[config.mk]
export PLATFORM = asap7
export DESIGN_NAME = pc_sequencer
export DESIGN_NICKNAME = d
export VERILOG_FILES = /design/src/rtl/pc_sequencer.sv
export SDC_FILE = /design/constraint.sdc
export NUM_CORES = 1
export LEC_CHECK = 0
export BUFFER_PORTS_ARGS = -buffer_cell BUFx2_ASAP7_75t_R
export CAP_MARGIN = 20
export CORE_ASPECT_RATIO = 1.25
export CORE_MARGIN = 1
export CORE_UTILIZATION = 55
export CORNER = BC
export DETAILED_ROUTE_END_ITERATION = 6
export HOLD_SLACK_MARGIN = 12.0
export PLACE_DENSITY = 0.81
export SLEW_MARGIN = 0
export SYNTH_ARGS = -nofsm -noshare
export SYNTH_HDL_FRONTEND = slang
export SYNTH_SLANG_ARGS = --single-unit
[constraint.sdc]
# times in ps, capacitances in fF
create_clock -name clk -period 824 [get_ports clk]
set_input_delay 123.6 -clock clk [delete_from_list [all_inputs] [get_ports clk]]
set_output_delay 123.6 -clock clk [all_outputs]
set_load 2 [all_outputs]
[src/rtl/pc_sequencer.sv]
// KGP-miniRISC program counter and FETCH/EXEC/HALT fetch sequencer.
// Optional feature macro PC_ALIGN_CHECK_EN: trap misaligned br targets into HALT with a sticky flag.
module pc_sequencer #(
    parameter int                  PC_WIDTH    = 32,
    parameter logic [PC_WIDTH-1:0] RESET_PC    = '0,
    parameter logic [5:0]          HALT_OPCODE = 6'b111111
) (
    input  logic                clk,
    input  logic                rst,
    input  logic                imem_ready,
    input  logic [31:0]         imem_rdata,
    input  logic                branch_valid,
    input  logic [31:0]         rs_value,
    input  logic [31:0]         imm_offset,
    input  logic                stall,
    output logic [PC_WIDTH-1:0] pc,
    output logic                imem_req,
    output logic [31:0]         instr,
    output logic                instr_valid,
    output logic                link_we,
    output logic [31:0]         link_value,
    output logic                halted,
    output logic                misalign_err
);

    localparam logic [5:0] OP_BR = 6'b001010;
    localparam logic [5:0] OP_BL = 6'b001100;

    typedef enum logic [1:0] {S_FETCH, S_EXEC, S_HALT} state_t;

    state_t              state_q, state_d;
    logic [PC_WIDTH-1:0] pc_q, pc_d;
    logic [31:0]         instr_q, instr_d;
    logic                imem_req_q, imem_req_d;
    logic                instr_valid_q, instr_valid_d;
    logic                link_we_q, link_we_d;
    logic [31:0]         link_value_q, link_value_d;
    logic                halted_q, halted_d;

    logic [5:0]          opcode;
    logic [PC_WIDTH-1:0] pc_plus4;
    logic [PC_WIDTH-1:0] rel_target;
    logic [PC_WIDTH-1:0] reg_target;
    logic [PC_WIDTH-1:0] next_pc;
    logic                misalign_hit;

    assign opcode     = instr_q[31:26];
    assign pc_plus4   = pc_q + PC_WIDTH'(4);
    assign rel_target = pc_plus4 + PC_WIDTH'(imm_offset << 2);

`ifdef PC_ALIGN_CHECK_EN
    logic misalign_q, misalign_d;

    assign reg_target   = PC_WIDTH'(rs_value);
    assign misalign_hit = branch_valid && (opcode == OP_BR) && (rs_value[1:0] != 2'b00);
    assign misalign_err = misalign_q;
`else
    // Low target bits are dropped so a register jump always lands on a word.
    assign reg_target   = PC_WIDTH'(rs_value & ~32'h3);
    assign misalign_hit = 1'b0;
    assign misalign_err = 1'b0;
`endif

    always_comb begin
        next_pc = pc_plus4;
        if (branch_valid) begin
            next_pc = (opcode == OP_BR) ? reg_target : rel_target;
        end
    end

    always_comb begin
        state_d      = state_q;
        pc_d         = pc_q;
        instr_d      = instr_q;
        link_we_d    = 1'b0;
        link_value_d = link_value_q;
`ifdef PC_ALIGN_CHECK_EN
        misalign_d   = misalign_q;
`endif
        case (state_q)
            S_FETCH: begin
                if (imem_ready) begin
                    instr_d = imem_rdata;
                    state_d = S_EXEC;
                end
            end
            S_EXEC: begin
                if (!stall) begin
                    if (opcode == HALT_OPCODE) begin
                        state_d = S_HALT;
                    end else if (misalign_hit) begin
`ifdef PC_ALIGN_CHECK_EN
                        misalign_d = 1'b1;
`endif
                        state_d = S_HALT;
                    end else begin
                        state_d = S_FETCH;
                        pc_d    = next_pc;
                        if (opcode == OP_BL) begin
                            link_we_d    = 1'b1;
                            link_value_d = 32'(pc_plus4);
                        end
                    end
                end
            end
            default: begin
                state_d = S_HALT;
            end
        endcase
        // Status outputs are registered copies of the next state.
        imem_req_d    = (state_d == S_FETCH);
        instr_valid_d = (state_d == S_EXEC);
        halted_d      = (state_d == S_HALT);
    end

    always_ff @(posedge clk) begin
        if (rst) begin
            state_q       <= S_FETCH;
            pc_q          <= RESET_PC;
            instr_q       <= '0;
            imem_req_q    <= 1'b1;
            instr_valid_q <= 1'b0;
            link_we_q     <= 1'b0;
            link_value_q  <= '0;
            halted_q      <= 1'b0;
`ifdef PC_ALIGN_CHECK_EN
            misalign_q    <= 1'b0;
`endif
        end else begin
            state_q       <= state_d;
            pc_q          <= pc_d;
            instr_q       <= instr_d;
            imem_req_q    <= imem_req_d;
            instr_valid_q <= instr_valid_d;
            link_we_q     <= link_we_d;
            link_value_q  <= link_value_d;
            halted_q      <= halted_d;
`ifdef PC_ALIGN_CHECK_EN
            misalign_q    <= misalign_d;
`endif
        end
    end

    assign pc          = pc_q;
    assign imem_req    = imem_req_q;
    assign instr       = instr_q;
    assign instr_valid = instr_valid_q;
    assign link_we     = link_we_q;
    assign link_value  = link_value_q;
    assign halted      = halted_q;

endmodule

==> metrics.csv <==
stage;metric;value;unit
clock_tree;H-tree depth;3;
logic_synthesis;Synth top area share;0.230;
routing;total wire length;3.13;mm
timing;Least-Margin Pin Slew;256;ps
clock_tree;clock buffer count from CTS;9;
floorplan;Initial Util;0.558;
power;Leak Pwr;91.3;nW
floorplan;Die Width;15.3;microns
logic_synthesis;most instantiated library cell after synthesis;INVx1;
worst_setup_path;worst setup path class;reg -> reg;
finish;fillcell total;1213;
logic_synthesis;sequential fraction of the synthesis area;0.230;
worst_setup_path;CP max FO;33;
flow_run;Max Cap Viol;0;
grt;largest net degree at the start of global routing;90;
timing;RSZ-0062 raised after global routing;false;
floorplan;row cnt;61;
floorplan;core area;218;sq um
worst_setup_path;Worst EP required;868;ps
logic_synthesis;Mapped Area;122;sq um
routing;vias per cell;7.87;
finish;Seq. cell area;28.0;sq um
routing;DRT antenna net count;0;
floorplan;Die ar.;285;sq um
logic_synthesis;Seq cells post-synth;96;
timing;clk_skew;5.76;ps
placement;Post-DP HPWL;2.31;mm
routing;# DRC;0;
logic_synthesis;Post-synth top cells;INVx1 (130), OA211x2 (104), DFFHQNx1 (96);
placement;IO buf count;192;
clock_tree;CTS Root Cell;BUFx4;
clock_tree;maximum clock path buffer count;2;
finish;footprint of the multi-input gates;82.6;sq um
grt;gr usage total;0.128;
worst_setup_path;CP arrival;538;ps
finish;share of cells above drive strength 1;0.468;
timing;setup TNS;0;ps
finish;Syn-to-layout area delta;12.0;%
worst_setup_path;Startpoint Class;register;
logic_synthesis;YS warnings;1;
routing;routed len/inst;2.43;microns
routing;Initial DRC Count;300;
timing;Max Slew Vio Count;0;
floorplan;num ports;202;
logic_synthesis;ys flop type;DFFHQNx1;
logic_synthesis;Synth Instances;1026;
finish;layout net count;1266;
timing;Hold Violations, Final;0;
routing;via count;10148;
logic_synthesis;synth top area cells;DFFHQNx1 (23%), OA211x2 (10%), XNOR2x2 (6.9%), NAND2x1 (4.9%), AO21x1 (4.7%);
clock_tree;Skew-Pair Late Insertion Delay;54;ps
clock_tree;clk slew on worst S/H paths;30;ps
timing;Final Setup Violations;0;
timing;slew margin rel.;0.199;
power;PwrDens;3440;nW/um^2
clock_tree;cts repair resizes;0;
worst_setup_path;Critical Path Sink Type;register;
logic_synthesis;Distinct cells, synth;47;
clock_tree;Hold Buf Count CTS;0;
timing;crit share post-route;0.600;
grt;gr ovfl total;0;
clock_tree;CTS tree;done;
clock_tree;Post-CTS Setup Bufs;0;
min_path;Hold Crit Class;reg -> reg;
grt;vias in the first global route;9074;
finish;antenna cells;0;
timing;min Tclk post-route;494;ps
logic_synthesis;area leader, netlist;DFFHQNx1;
routing;drt first pass iters;4;
status;status;finished, final reports clean;
placement;Final Wtd Congestion;0.587;
grt;global-route wire length before repair;4.65;mm
finish;Core Util, Final;0.625;
logic_synthesis;syn_area_per_cell;0.119;sq um
clock_tree;Clock Sinks;96;
logic_synthesis;ys async rst share;0;
timing;fmax;2020;MHz
floorplan;die height;18.6;microns
power;VDD IR-drop max;0.00121;V
## registers in the layout, indices dropped and copies added (netlist names)
name and flops:
pc 30, link_value 30, state_q 1, instr_valid 1, link_we 1, imem_req 1, instr 32
## area by class of cell
cell class,count,area share
multi-input combinational,729,0.606
sequential,96,0.205
timing repair buffer,192,0.103
inverter,130,0.0418
tap,122,0.0261
clock inverter,7,0.00995
clock buffer,9,0.00674
tie,5,0.00160
## placed cells by master, fill, tap and decap left out, types with 14 or more instances in the layout
master / count
BUFx2: 192
OA211x2: 104
AO221x1: 14
NAND2x1: 68
OR2x2: 47
AND2x2: 39
OAI21x1: 21
AO21x1: 65
NOR2x1: 32
OA21x2: 39
OR3x1: 42
INVx1: 129
DFFHQNx1: 96
OR4x1: 27
AOI211x1: 17
AND3x1: 42
XNOR2x2: 52
## path summary, 6_finish.rpt
kind	cells past startpoint	slack [ps]	from	endpoint
worst max-delay path	8	330	instr[29]	link_value[6]
worst min-delay path	1	45	state_q[1]	state_q[1]
worst max register to register	8	330	instr[29]	link_value[6]
worst min register to register	1	45	state_q[1]	state_q[1]
## routing by layer
layer / GRT usage / vias up / wire length, microns
M1: - / 3871 / -
M2: 0.278 / 5393 / 1050
M3: 0.273 / 745 / 1580
M4: 0.0327 / 139 / 378
M5: 0.0391 / 0 / 124
M6: 0 / 0 / 0
M7: 0 / - / 0
## cells by family after synthesis
kind of cell / Yosys count / synth area share
XOR/XNOR: 70 / 0.0929
AND/OR/NAND/NOR: 335 / 0.258
buffers and inverters: 200 / 0.0912
AO/OA/AOI/OAI: 309 / 0.310
adder cells (fa/ha/maj): 15 / 0.0174
other: 1 / 0.000359
flip-flops: 96 / 0.230
## worst max-delay path, stage by stage, from the launching register on
cell and delay (ps):
DFFHQNx1 51, OR4x1 29, OR3x1 26, INVx1 8, OR4x1 81, OR5x1 102, INVx1 120, NAND2x1 33
OA211x2 24
## metrics by stage
stage,hold slack (ps),cell area (sq um),power [mW],worst slack (ps),cells
2_1_floorplan,42.0,122,0.324,406,1030
3_3_place_gp,43.7,134,0.355,285,1274
3_5_place_dp,43.9,134,0.356,287,1274
4_1_cts,44.8,136,0.468,335,1290
5_1_grt,47.0,136,0.480,313,1290
6_report,45.2,136,0.468,330,1290
## power breakdown
part	leakage (nW)	total [mW]	internal [mW]	switching, mW
Clock	1.52	0.118	0.0371	0.0808
Sequential	15.6	0.196	0.186	0.0104
Combinational	74.1	0.154	0.0800	0.0739
Total	91.3	0.468	0.303	0.165
(Power assumes the default switching activity.)
